$ cat src/rtl/swt16_boot_loader_pkg.sv
// Shared definitions for the swt16 boot loader: FSM state encoding and image length width.
package swt16_boot_loader_pkg;

    localparam int unsigned BOOT_LEN_WIDTH = 16;

    typedef enum logic [2:0] {
        StIdle   = 3'd0,
        StLenLo  = 3'd1,
        StLenHi  = 3'd2,
        StDataLo = 3'd3,
        StDataHi = 3'd4,
        StCheck  = 3'd5,
        StDone   = 3'd6,
        StError  = 3'd7
    } bl_state_e;

    // States in which an incoming image byte is consumed.
    function automatic logic bl_rx_state(input bl_state_e st);
        return (st == StLenLo) || (st == StLenHi) || (st == StDataLo) ||
               (st == StDataHi) || (st == StCheck);
    endfunction

endpackage

$ cat src/rtl/swt16_boot_word_asm.sv
// Pairs LO/HI image bytes into instruction words and drives the registered PMEM write port.
module swt16_boot_word_asm
    import swt16_boot_loader_pkg::*;
#(
    parameter int unsigned PMEM_ADDR_WIDTH = 12,
    parameter int unsigned PMEM_WORD_WIDTH = 16,
    parameter int unsigned PC_INCREMENT    = 2,
    parameter int unsigned LOAD_BASE       = 0
) (
    input  logic                       clk_i,
    input  logic                       rst_ni,
    input  logic                       clear_i,
    input  logic                       lo_we_i,
    input  logic                       hi_we_i,
    input  logic [7:0]                 byte_i,
    output logic [PMEM_ADDR_WIDTH-1:0] pmem_addr_o,
    output logic [PMEM_WORD_WIDTH-1:0] pmem_word_o,
    output logic                       pmem_we_o,
    output logic [PMEM_ADDR_WIDTH-1:0] words_loaded_o
);

    localparam logic [PMEM_ADDR_WIDTH-1:0] BaseAddr = PMEM_ADDR_WIDTH'(LOAD_BASE);
    localparam logic [PMEM_ADDR_WIDTH-1:0] AddrStep = PMEM_ADDR_WIDTH'(PC_INCREMENT);

    logic [7:0]                 lo_q;
    logic [PMEM_WORD_WIDTH-1:0] word_q;
    logic                       we_q;
    logic [PMEM_ADDR_WIDTH-1:0] addr_q, addr_d;
    logic [PMEM_ADDR_WIDTH-1:0] cnt_q, cnt_d;

    // Address and count advance only after the strobe has used the current address.
    always_comb begin
        addr_d = addr_q;
        cnt_d  = cnt_q;
        if (clear_i) begin
            addr_d = BaseAddr;
            cnt_d  = '0;
        end else if (we_q) begin
            addr_d = addr_q + AddrStep;
            cnt_d  = cnt_q + PMEM_ADDR_WIDTH'(1);
        end
    end

    always_ff @(posedge clk_i or negedge rst_ni) begin
        if (!rst_ni) begin
            lo_q   <= '0;
            word_q <= '0;
            we_q   <= 1'b0;
            addr_q <= BaseAddr;
            cnt_q  <= '0;
        end else begin
            if (lo_we_i) begin
                lo_q <= byte_i;
            end
            if (hi_we_i) begin
                word_q <= PMEM_WORD_WIDTH'({byte_i, lo_q});
            end
            we_q   <= hi_we_i;
            addr_q <= addr_d;
            cnt_q  <= cnt_d;
        end
    end

    assign pmem_addr_o    = addr_q;
    assign pmem_word_o    = word_q;
    assign pmem_we_o      = we_q;
    assign words_loaded_o = cnt_q;

endmodule

$ cat src/rtl/swt16_boot_loader.sv
// swt16 program loader: byte stream -> PMEM words, holds the core in reset until loaded.
// Optional trailing XOR checksum byte enabled by defining SWT16_BOOT_CHECKSUM_EN.
module swt16_boot_loader
    import swt16_boot_loader_pkg::*;
#(
    parameter int unsigned PMEM_ADDR_WIDTH = 12,
    parameter int unsigned PMEM_WORD_WIDTH = 16,
    parameter int unsigned PMEM_NUM_WORDS  = 2048,
    parameter int unsigned PC_INCREMENT    = 2,
    parameter int unsigned LOAD_BASE       = 0
) (
    input  logic                       clock,
    input  logic                       reset,
    input  logic                       in_start,
    input  logic                       in_rx_valid,
    input  logic [7:0]                 in_rx_byte,
    output logic                       out_rx_ready,
    output logic [PMEM_ADDR_WIDTH-1:0] out_pmem_addr,
    output logic [PMEM_WORD_WIDTH-1:0] out_pmem_word,
    output logic                       out_pmem_write_en,
    output logic                       out_core_hold,
    output logic                       out_done,
    output logic                       out_error,
    output logic [PMEM_ADDR_WIDTH-1:0] out_words_loaded
);

    localparam logic [BOOT_LEN_WIDTH-1:0] MaxLen = BOOT_LEN_WIDTH'(PMEM_NUM_WORDS);
`ifdef SWT16_BOOT_CHECKSUM_EN
    localparam bl_state_e StAfterData = StCheck;
`else
    localparam bl_state_e StAfterData = StDone;
`endif

    bl_state_e                 state_q, state_d;
    logic [7:0]                len_lo_q;
    logic [BOOT_LEN_WIDTH-1:0] len_q;
    logic                      done_q, error_q, hold_q;
    logic                      accept, start_ok;
    logic [BOOT_LEN_WIDTH-1:0] len_full, next_cnt;

    assign out_rx_ready = bl_rx_state(state_q);
    assign accept       = in_rx_valid && out_rx_ready;
    assign start_ok     = in_start && (state_q inside {StIdle, StDone, StError});
    assign len_full     = {in_rx_byte, len_lo_q};
    // Words loaded once the word being accepted now has been written.
    assign next_cnt     = BOOT_LEN_WIDTH'(out_words_loaded) + BOOT_LEN_WIDTH'(1);

`ifdef SWT16_BOOT_CHECKSUM_EN
    logic [7:0] cs_q;

    always_ff @(posedge clock or negedge reset) begin
        if (!reset) begin
            cs_q <= '0;
        end else if (start_ok) begin
            cs_q <= '0;
        end else if (accept && (state_q != StCheck)) begin
            cs_q <= cs_q ^ in_rx_byte;
        end
    end
`endif

    always_comb begin
        state_d = state_q;
        if (start_ok) begin
            state_d = StLenLo;
        end else if (accept) begin
            unique case (state_q)
                StLenLo:  state_d = StLenHi;
                StLenHi: begin
                    if (len_full == '0) begin
                        state_d = StAfterData;
                    end else if (len_full > MaxLen) begin
                        state_d = StError;
                    end else begin
                        state_d = StDataLo;
                    end
                end
                StDataLo: state_d = StDataHi;
                StDataHi: state_d = (next_cnt == len_q) ? StAfterData : StDataLo;
`ifdef SWT16_BOOT_CHECKSUM_EN
                StCheck:  state_d = (in_rx_byte == cs_q) ? StDone : StError;
`endif
                default:  state_d = state_q;
            endcase
        end
    end

    always_ff @(posedge clock or negedge reset) begin
        if (!reset) begin
            state_q  <= StIdle;
            len_lo_q <= '0;
            len_q    <= '0;
            done_q   <= 1'b0;
            error_q  <= 1'b0;
            hold_q   <= 1'b1;
        end else begin
            state_q <= state_d;
            if (accept && (state_q == StLenLo)) begin
                len_lo_q <= in_rx_byte;
            end
            if (accept && (state_q == StLenHi)) begin
                len_q <= len_full;
            end
            done_q  <= (state_d == StDone);
            error_q <= (state_d == StError);
            hold_q  <= (state_d != StDone);
        end
    end

    assign out_done      = done_q;
    assign out_error     = error_q;
    assign out_core_hold = hold_q;

    swt16_boot_word_asm #(
        .PMEM_ADDR_WIDTH (PMEM_ADDR_WIDTH),
        .PMEM_WORD_WIDTH (PMEM_WORD_WIDTH),
        .PC_INCREMENT    (PC_INCREMENT),
        .LOAD_BASE       (LOAD_BASE)
    ) u_word_asm (
        .clk_i          (clock),
        .rst_ni         (reset),
        .clear_i        (start_ok),
        .lo_we_i        (accept && (state_q == StDataLo)),
        .hi_we_i        (accept && (state_q == StDataHi)),
        .byte_i         (in_rx_byte),
        .pmem_addr_o    (out_pmem_addr),
        .pmem_word_o    (out_pmem_word),
        .pmem_we_o      (out_pmem_write_en),
        .words_loaded_o (out_words_loaded)
    );

endmodule

$ cat config.mk
export PLATFORM = ihp-sg13g2
export DESIGN_NAME = swt16_boot_loader
export DESIGN_NICKNAME = d
export VERILOG_FILES = /design/src/rtl/swt16_boot_loader_pkg.sv /design/src/rtl/swt16_boot_word_asm.sv /design/src/rtl/swt16_boot_loader.sv
export SDC_FILE = /design/constraint.sdc
export NUM_CORES = 1
export LEC_CHECK = 0
export BUFFER_PORTS_ARGS = -buffer_cell sg13g2_buf_2
export CAP_MARGIN = 20
export CORE_UTILIZATION = 55
export DETAILED_ROUTE_END_ITERATION = 12
export GPL_ROUTABILITY_DRIVEN = 0
export GPL_TIMING_DRIVEN = 1
export MAX_ROUTING_LAYER = Metal4
export PLACE_DENSITY = 0.84
export SLEW_MARGIN = 20
export SYNTH_ARGS = -nofsm -noshare
export SYNTH_HDL_FRONTEND = slang
export SYNTH_SLANG_ARGS = --single-unit
$ cat constraint.sdc
create_clock -name clock -period 1.85 [get_ports clock]
set_input_delay 0.2775 -clock clock [delete_from_list [all_inputs] [get_ports clock]]
set_output_delay 0.2775 -clock clock [all_outputs]
set_load 0.01 [all_outputs]
# Word level (Yosys, flattened, before mapping)
# Index checks and enable logic that the tools add are counted.
[classes]
add_sub_neg = 3
multipliers = 0
n_div = 0
magnitude_cmp = 1
eq_ne = 11
n_shift = 0
n_mux = 10
bitwise = 0
n_reduce_logical = 14
[op_table]
columns = ["op", "n"]
rows = [
  ["2-to-1 mux 12 bit", 4],
  ["== test 3 bit (second input constant)", 6],
  ["== test 13 x 16 -> 1 bit", 1],
  ["greater-than comparator 16 x 12 -> 1 bit (second input constant)", 1],
  ["logical NOT 16 bit", 1],
  ["2-to-1 mux 3 bit", 5],
  ["adder 12 x 1 -> 13 bit (second input constant)", 1],
  ["adder 12 x 1 -> 12 bit (second input constant)", 1],
  ["adder 12 x 2 -> 12 bit (second input constant)", 1],
  ["case mux 3 bit (4 select lines)", 1],
  ["== test 3 x 2 -> 1 bit (second input constant)", 2],
  ["logical AND 1 bit", 6],
  ["logical OR 1 bit", 4],
  ["== test 3 x 1 -> 1 bit (second input constant)", 1],
  ["logical NOT 3 bit", 1],
  ["inequality test 3 bit (second input constant)", 1],
  ["nonzero test 3 bit", 1],
  ["nonzero test 2 bit", 1],
]
[totals]
ff_bits = 79
latchBits = 0
ramBits = 0
mem_bits_ro = 0
inputBits = 12
out_inout_bits = 45
elab_cells = 50
mem_count = 0

# Depth between registers and ports, before layout
# Gate-level depths: netlist (run 1).
[logic_depth]
ltp_word = 9
mapped_depth = 9
ltp_nobuf = 7

# Modules after synthesis
# From an unflattened synthesis (run 1), not the netlist that was laid out.
[unflattened]
cells_unflattened = 328
area_unflattened_um2 = 6800.3
[modules_own_cells]
columns = ["mod", "instances", "cells_per_inst", "area_per_inst_um2", "seq_area_each_um2"]
rows = [
  ["swt16_boot_word_asm", 1, 175, 3833.8, 2351.5],
  ["swt16_boot_loader", 1, 153, 2966.5, 1469.7],
]

# Least setup slack after synthesis (run 1)
# Ideal clock, no wire load.
[synth_path]
path_kind = "flip-flop to flip-flop"
from = "reg u_word_asm.cnt_q[4], in the netlist u_word_asm.words_loaded_o[4]"
to = "reg error_q, in the netlist out_error"
setup_ns = 0.126
arrival_time_ns = 1.193
required_time_ns = 1.724
path_slack_ns = 0.531
stages_incl_launch_ff = 8
path_buffers = 0
synth_period_minus_slack_ns = 1.319
cell_sequence = "dfrbpq_1 nand4_1 nor3_1 mux2_1 or2_1 nor4_2 a22oi_1 nor2_1"
[synth_via]
elab_chain_len = 7
[synth_rtl]
columns = ["item", "line_no", "text"]
rows = [
  ["start: declaration", "swt16_boot_word_asm.sv:29", "logic [PMEM_ADDR_WIDTH-1:0] cnt_q, cnt_d;"],
  ["start signal: assignment", "swt16_boot_word_asm.sv:60", "cnt_q <= cnt_d;"],
  ["adder 12 x 1 -> 13 bit", "swt16_boot_loader.sv:46", "assign next_cnt = BOOT_LEN_WIDTH'(out_words_loaded) + BOOT_LEN_WIDTH'(1);"],
  ["== test 13 x 16 -> 1 bit", "swt16_boot_loader.sv:79", "StDataHi: state_d = (next_cnt == len_q) ? StAfterData : StDataLo;"],
  ["2-to-1 mux 3 bit", "swt16_boot_loader.sv:79", ""],
  ["case mux 3 bit (4 select lines)", "swt16_boot_loader.sv:67", "unique case (state_q)"],
  ["2-to-1 mux 3 bit", "swt16_boot_loader.sv:66", "end else if (accept) begin"],
  ["2-to-1 mux 3 bit", "swt16_boot_loader.sv:64", "if (start_ok) begin"],
  ["== test 3 bit", "swt16_boot_loader.sv:105", "error_q <= (state_d == StError);"],
  ["end signal: assignment", "swt16_boot_loader.sv:105", ""],
  ["end: declaration", "swt16_boot_loader.sv:37", "logic done_q, error_q, hold_q;"],
]
# Every way passes these cells.
# A chain may end at the register's enable or synchronous reset.

# Final worst setup path (run 1)
[layout_path]
from = "reg u_word_asm.cnt_q[1], in the netlist u_word_asm.words_loaded_o[1]"
to = "reg error_q, in the netlist out_error"
# Same word-level chain as after synthesis.

==> impl_results.md, run 1 <==
* Status: complete, but fails checks
* Failing checks: max-fanout violations
* Antenna-violating nets left at 0
* Psw at 1.227 mW
* Share of post-route cells with drive strength above 1 at 19.41%
* Placed cell count at between 300 and 400
* DIE WIDTH at roughly 140 um
* Routed WL at 10820 um
* Synth top area cells: dfrbpq_1 58%, mux2_1 13%, xor2_1 4.2%, xnor2_1 3.3%, nor2_1 3.2%
* Die footprint at 0.02099 mm2
* Post-CTS setup buffers at 0
* Cells after synthesis at 320
* Kind of start point of the critical path: flip-flop
* Sequential area share after synthesis at 57.54%
* VDD IR-drop max at about 4.4 mV
* Routed Metal3 length at 4977 um
* Max clock buf depth at 2
* TAP cells at 0
* Vias in the first global route at 2632
* Total power at 5.661 mW
* Yosys cell types at 33
* Worst Setup End Kind: flip-flop
* Remaining global-route overflow at 0
* Antenna violations before repair at 0
* Synthesized Nets at 332
* Gr usage total at 10.15%
* Int Pwr at 4.434 mW
* CTS Buf Count at 17
* Yosys warnings at 1
* Slew HR at 85.73%
* Drt drc at 0
* Wire length on Metal4 at 85 um
* Period utilisation layout at 84.39%
* Reg clk slew, reported paths at ~0.030 ns
* Starting Density at 57.33%
* Worst clock skew at 0.004765 ns
* Synth Cell Area at between 0.006 and 0.007 mm2
* Wirelength per Cell at 26.57 um
* Non-Filler Instances at 407
* PD cells at about 740 mW/mm2
* Synth top area share at 57.54%
* Final setup violating endpoints at 0
* Io pins at 57
* Setup_tns at 0 ns
* Mean Syn Cell Area at 20.75 um2
* Vias per std cell at between 5 and 6
* CTS tree: done
* Layout fillers at 532
* First-pass iteration count of the detailed router at 4
* Post-CTS sizing at 0
* First-pass GRT wire length at 17230 um
* CP Data Required Time at 2.05 ns
* Max-fanout violation count at 1
* Core ar. at ~0.012 mm2
* Worst Tran Pin Value at 0.3578 ns
* Area added between synthesis and finish at 14.59%
* Crit Path Class: flip-flop to flip-flop
* Comb pwr share at 21.3%
* Clock latency on the worst-skew pair at about 0.33 ns
* Hold Fails Final Rpt at 0
* Final net count at ~420
* Largest net degree at the start of global routing at 17
* Worst EP arrival at between 1.5 and 2 ns
* Flop pwr share at 59.9%
* DR vias at 2434
* FMAX at 640.6 MHz
* Yosys top cell by area: dfrbpq_1
* Wl on Metal2 at 5752 um
* Worst-path fanout max at 7
* Max Cap Violations at 0
* Post-synthesis register bit count at 78
* Placed inst area at a little over 0.007 mm2
* RSZ-0062 raised after global routing: no
* Switching share of total power at 21.68%
* Leak Pwr at 300.2 nW
* N_diodes at 0
* Synth top cells by count: 78 x dfrbpq_1, 49 x mux2_1, 29 x nor2_1
* Post-route minimum period at 1.561 ns
* Final Max Tran Viols at 0
* Site row count at 28
* Die height at around 140 um
* Post-Layout Inst Area at 0.007610 mm2
* Clock sink count at just under 80
* # hold bufs at CTS at 0
* Top-count cell post-synth: dfrbpq_1
* Initial DRC count at roughly 180
* H-tree levels at 4
* Ys flop type: dfrbpq_1
* Worst hold path class: primary input to flip-flop
* Root buf cell: buf_4
* Port Buffers at 55
* Clock share of power at 18.9%
* Placed wire-length estimate at between 8000 and 9000 um
* Top sig layer: Metal4
* Final hold slack at 0.1469 ns
[final timing paths]
check	cells after the start	endpoint	slack (ns)	startpoint
min reg2reg	1	u_word_asm.pmem_word_o[6]	0.32	u_word_asm.pmem_word_o[6]
max in group asynchronous	3	u_word_asm.words_loaded_o[8]	1.15	reset
min	2	state_q[1]	0.15	in_start
max	7	out_error	0.29	u_word_asm.words_loaded_o[1]
min in group asynchronous	1	u_word_asm.pmem_word_o[12]	0.17	reset
max reg2reg	7	out_error	0.29	u_word_asm.words_loaded_o[1]
[power by group through the flow]
stage                     combinational [mW]  sequential (mW)  clock (mW)
final                                   1.20             3.39        1.07
after global placement                  1.16             3.38           0
after global routing                    1.32             3.45        1.16
after floorplan                        0.826             3.35           0
after detailed placement                1.21             3.40           0
after CTS                               1.21             3.39        1.09
[area by class of cell]
type / count / area [um2] / share of cell area, %
Tie cell: 1 / 7.258 / 0.09537
Sequential cell: 78 / 3821 / 50.21
Inverter: 12 / 65.32 / 0.8584
Clock buffer: 17 / 391.9 / 5.150
Multi-Input combinational cell: 216 / 2618 / 34.41
Timing Repair Buffer: 81 / 694.9 / 9.132
Clock inverter: 2 / 10.89 / 0.1431
[routing by layer]
metal	global-route usage, %	vias to the layer above
Metal1	-	1328
Metal4	0	0
Metal2	17.91	1077
Metal5	-	-
Metal3	11.96	29
[through the flow]
stage	setup WS (ns)	utilization, %
floorplan	0.5308	-
global placement	0.3491	62.22
detailed placement	0.2989	62.22
CTS	0.2905	65.70
global route	0.1438	65.70
finish	0.2889	65.70
[sequential cells by signal (all words and copies together) (netlist names), 3 cells and up]
name	count
u_word_asm.lo_q	8
len_q	16
u_word_asm.pmem_addr_o	11
u_word_asm.words_loaded_o	12
len_lo_q	8
u_word_asm.pmem_word_o	16
state_q	3
[kinds of logic after synthesis]
logic type	count (synthesis)	share of synthesized area (%)
simple gates	112	15.36
flops	78	57.54
mux	49	13.39
xor+xnor	34	7.432
buf+inv	25	2.924
compound gates	21	3.250
other cells	1	0.1093
[placed cells by master (no fill, tap or decap)]
master | synthesis | final
and4_1 | 2 | 2
nor3_2 | 2 | 2
buf_2 | 6 | 55
nor2_2 | 2 | 2
nand2b_2 | 1 | 1
xor2_1 | 19 | 19
nor3_1 | 3 | 3
a22oi_1 | 3 | 3
nand2_1 | 18 | 18
xnor2_1 | 15 | 15
mux2_1 | 49 | 49
nand4_1 | 4 | 4
nor2_1 | 29 | 29
a21o_1 | 1 | 1
nor4_1 | 7 | 7
nor2b_1 | 9 | 9
nand3b_1 | 1 | 1
nand3_1 | 12 | 12
or4_1 | 2 | 2
buf_8 | 1 | 16
buf_1 | 5 | 25
inv_1 | 12 | 14
buf_4 | 1 | 2
tielo | 1 | 1
and3_1 | 2 | 2
nand2b_1 | 6 | 6
a221oi_1 | 3 | 3
and2_1 | 6 | 6
or2_1 | 5 | 5
nor4_2 | 1 | 1
a21oi_1 | 6 | 6
o21ai_1 | 8 | 8
dfrbpq_1 | 78 | 78
[critical path, cell delays in order, from the launching register on]
cell	delay [ns]
dfrbpq_1	0.24
nand3_1	0.30
nor3_1	0.19
mux2_1	0.19
or2_1	0.11
nor4_2	0.18
a22oi_1	0.15
nor2_1	0.07
No activity file was read; power rests on OpenSTA's default activity.
==> run 2, diff against run 1 <==
==> constraint.sdc (replaced) <==
create_clock -name clock -period 1.5 [get_ports clock]
set_input_delay 0.225 -clock clock [delete_from_list [all_inputs] [get_ports clock]]
set_output_delay 0.225 -clock clock [all_outputs]
set_load 0.01 [all_outputs]
==> impl_results.md, run 2 (synthesis gave the netlist of run 1 again) <==
* Die height at 144.9 um (unchanged)
* Post-route minimum period at 1.409 ns (-0.1522 ns)
* # hold bufs at CTS at 0 (unchanged)
* Reg clk slew, reported paths at 0.04 ns (about the same)
* Post-Layout Inst Area at 0.007729 mm2 (+1.6%)
* Antenna violations before repair at 0 (unchanged)
* Hold Fails Final Rpt at 0 (unchanged)
* Area added between synthesis and finish at 16.39%
* Failing checks: max-fanout violations
* Slew HR at 85.65% (about the same)
* Worst Tran Pin Value at 0.3599 ns (+0.002064 ns)
* Period utilisation layout at 93.93% (+9.5 points)
* Worst Setup End Kind: flip-flop
* R2R Path Start: u_word_asm.words_loaded_o[6]
* Vias per std cell at 6.014 (+0.57%)
* Placed inst area at 0.007303 mm2 (+1.3%)
* First-pass iteration count of the detailed router at 4 (unchanged)
* CTS tree: done
* Final net count at 433 (+3.3%)
* Final hold slack at 0.08936 ns (-0.05755 ns)
* Final Max Tran Viols at 0 (unchanged)
* Max clock buf depth at 2 (unchanged)
* DR vias at 2532 (+4.0%)
* First-pass GRT wire length at 18080 um (+4.9%)
* Remaining global-route overflow at 0 (unchanged)
* Pre-CTS WS at 0.09283 ns (-0.2061 ns)
* Worst Setup SP: u_word_asm.words_loaded_o[6]
* Placed wire-length estimate at 8623 um (+4.3%)
* Wirelength per Cell at 26.46 um (-0.42%)
* Placed cell count at 402 (+3.6%)
* Die footprint at 0.02099 mm2 (unchanged)
* Max Cap Violations at 0 (unchanged)
* Commonest non-fill, non-tap cell in the layout: dfrbpq_1
* Final Worst Setup Slack at 0.09110 ns (-0.1978 ns)
* Critical path's top delay family: simple AND/OR/NAND/NOR gates
* Drt drc at 0 (unchanged)
* Site row count at 28 (unchanged)
* FMAX at 709.8 MHz (+11%)
* Worst hold path class: primary input to asynchronous set/reset pin
* Routed WL at 11140 um (+3.0%)
* Clock sink count at 78 (unchanged)
* Non-Filler Instances at 421 (+3.4%)
* Critical path, cell by cell: nand4_1 > buf_1 > nor3_2 > xnor2_1 > or4_1 > a21oi_1 > a22oi_1 > nor2b_1
* Starting Density at 57.33% (unchanged)
* N_diodes at 0 (unchanged)
* Clock latency on the worst-skew pair at 0.33 ns (about the same)
* Status: complete, but fails checks
* Core ar. at 0.01158 mm2 (unchanged)
* H-tree levels at 4 (unchanged)
* PD cells at 902.9 mW/mm2 (+21%)
* Final setup violating endpoints at 0 (unchanged)
* Share of post-route cells with drive strength above 1 at 19.95% (+0.54 points)
* DIE WIDTH at 144.9 um (unchanged)
* Slowest cell on crit path: or4_1
* Worst clock skew at 0.004633 ns (-0.0001326 ns)
* Io pins at 57 (unchanged)
* Most frequent cells in the layout: 78 x dfrbpq_1, 59 x buf_2, 49 x mux2_1
* Layout fillers at 540 (+1.5%)
* Antenna-violating nets left at 0 (unchanged)
* Max-fanout violation count at 1 (unchanged)
* Leak Pwr at 290.2 nW (-3.3%)
* Port Buffers at 55 (unchanged)
* Largest net degree at the start of global routing at 17 (unchanged)
* Setup_tns at 0 ns (unchanged)
* Vias in the first global route at 2738 (+4.0%)
* Root buf cell: buf_4
* CP Data Required Time at 1.70 ns (-0.35 ns)
* RSZ-0062 raised after global routing: no
* Buffers & Inverters on Critical Path at 1 (+1)
* Initial DRC count at 173 (-1.7%)
* TAP cells at 0 (unchanged)
* Gr usage total at 10.49% (+0.33 points)
* Slowest Stage Delay on Critical Path at 0.21 ns (-0.09 ns)
* Worst-path fanout max at 3 (-4)
* VDD IR-drop max at 10.30 mV (+130%)
* Kind of start point of the critical path: flip-flop
* CTS Buf Count at 17 (unchanged)
* Crit Path Class: flip-flop to flip-flop
* Worst EP arrival at 1.61 ns (-0.15 ns)
## run 2: changes by cell type in the layout (fill, tap and decap cells not counted)
cell	change
nor4_1	-1
buf_1	+11
nor4_2	+1
nor3_2	+1
buf_2	+4
nor3_1	-1
buf_4	-1
## run 2: worst paths after layout
kind | end | slack, ns | cells after the start
worst max-delay path | out_core_hold | 0.09 | 8
worst min-delay path | state_q[1] | 0.09 | 1
worst max register to register | out_core_hold | 0.09 | 8
worst min register to register | u_word_asm.pmem_word_o[13] | 0.32 | 1
max in group asynchronous | len_q[8] | 0.87 | 3
min in group clock | state_q[1] | 0.09 | 2
## run 2: per-layer routing
metal	wire, um	share of wire, %	vias to the layer above	global-route usage (%)
Metal1	-	-	1358	-
Metal2	6003	54	1138	19.07
Metal3	4984	45	36	11.93
Metal4	152	1.4	0	0
Metal5	0	0	-	-
## run 2: what timing repair did
action                     in CTS  in global routing
setup buffers                   0                  0
resized for setup               0                  5
setup endpoints to repair       0                  4
## run 2: cell type report
class                           count  area, um2  share of cell area (%)
Sequential cell                    78       3821                   49.44
Clock buffer                       17      391.9                   5.070
Multi-Input combinational cell    216       2636                   34.11
Timing Repair Buffer               95      796.5                   10.31
Clock inverter                      2      10.89                  0.1408
Inverter                           12      65.32                  0.8451
Tie cell                            1      7.258                 0.09390
## run 2: report_power, final
part	switching [mW]	internal, mW
clock network	0.519	0.807
logic	0.653	0.837
registers	0.331	3.83
total	1.50	5.48
## run 2: through the flow
step	total power, mW	util [%]
2_1_floorplan	5.151	-
3_3_place_gp	5.613	63.05
3_5_place_dp	5.686	63.05
4_1_cts	7.011	66.53
5_1_grt	7.296	66.73
6_report	6.979	66.73
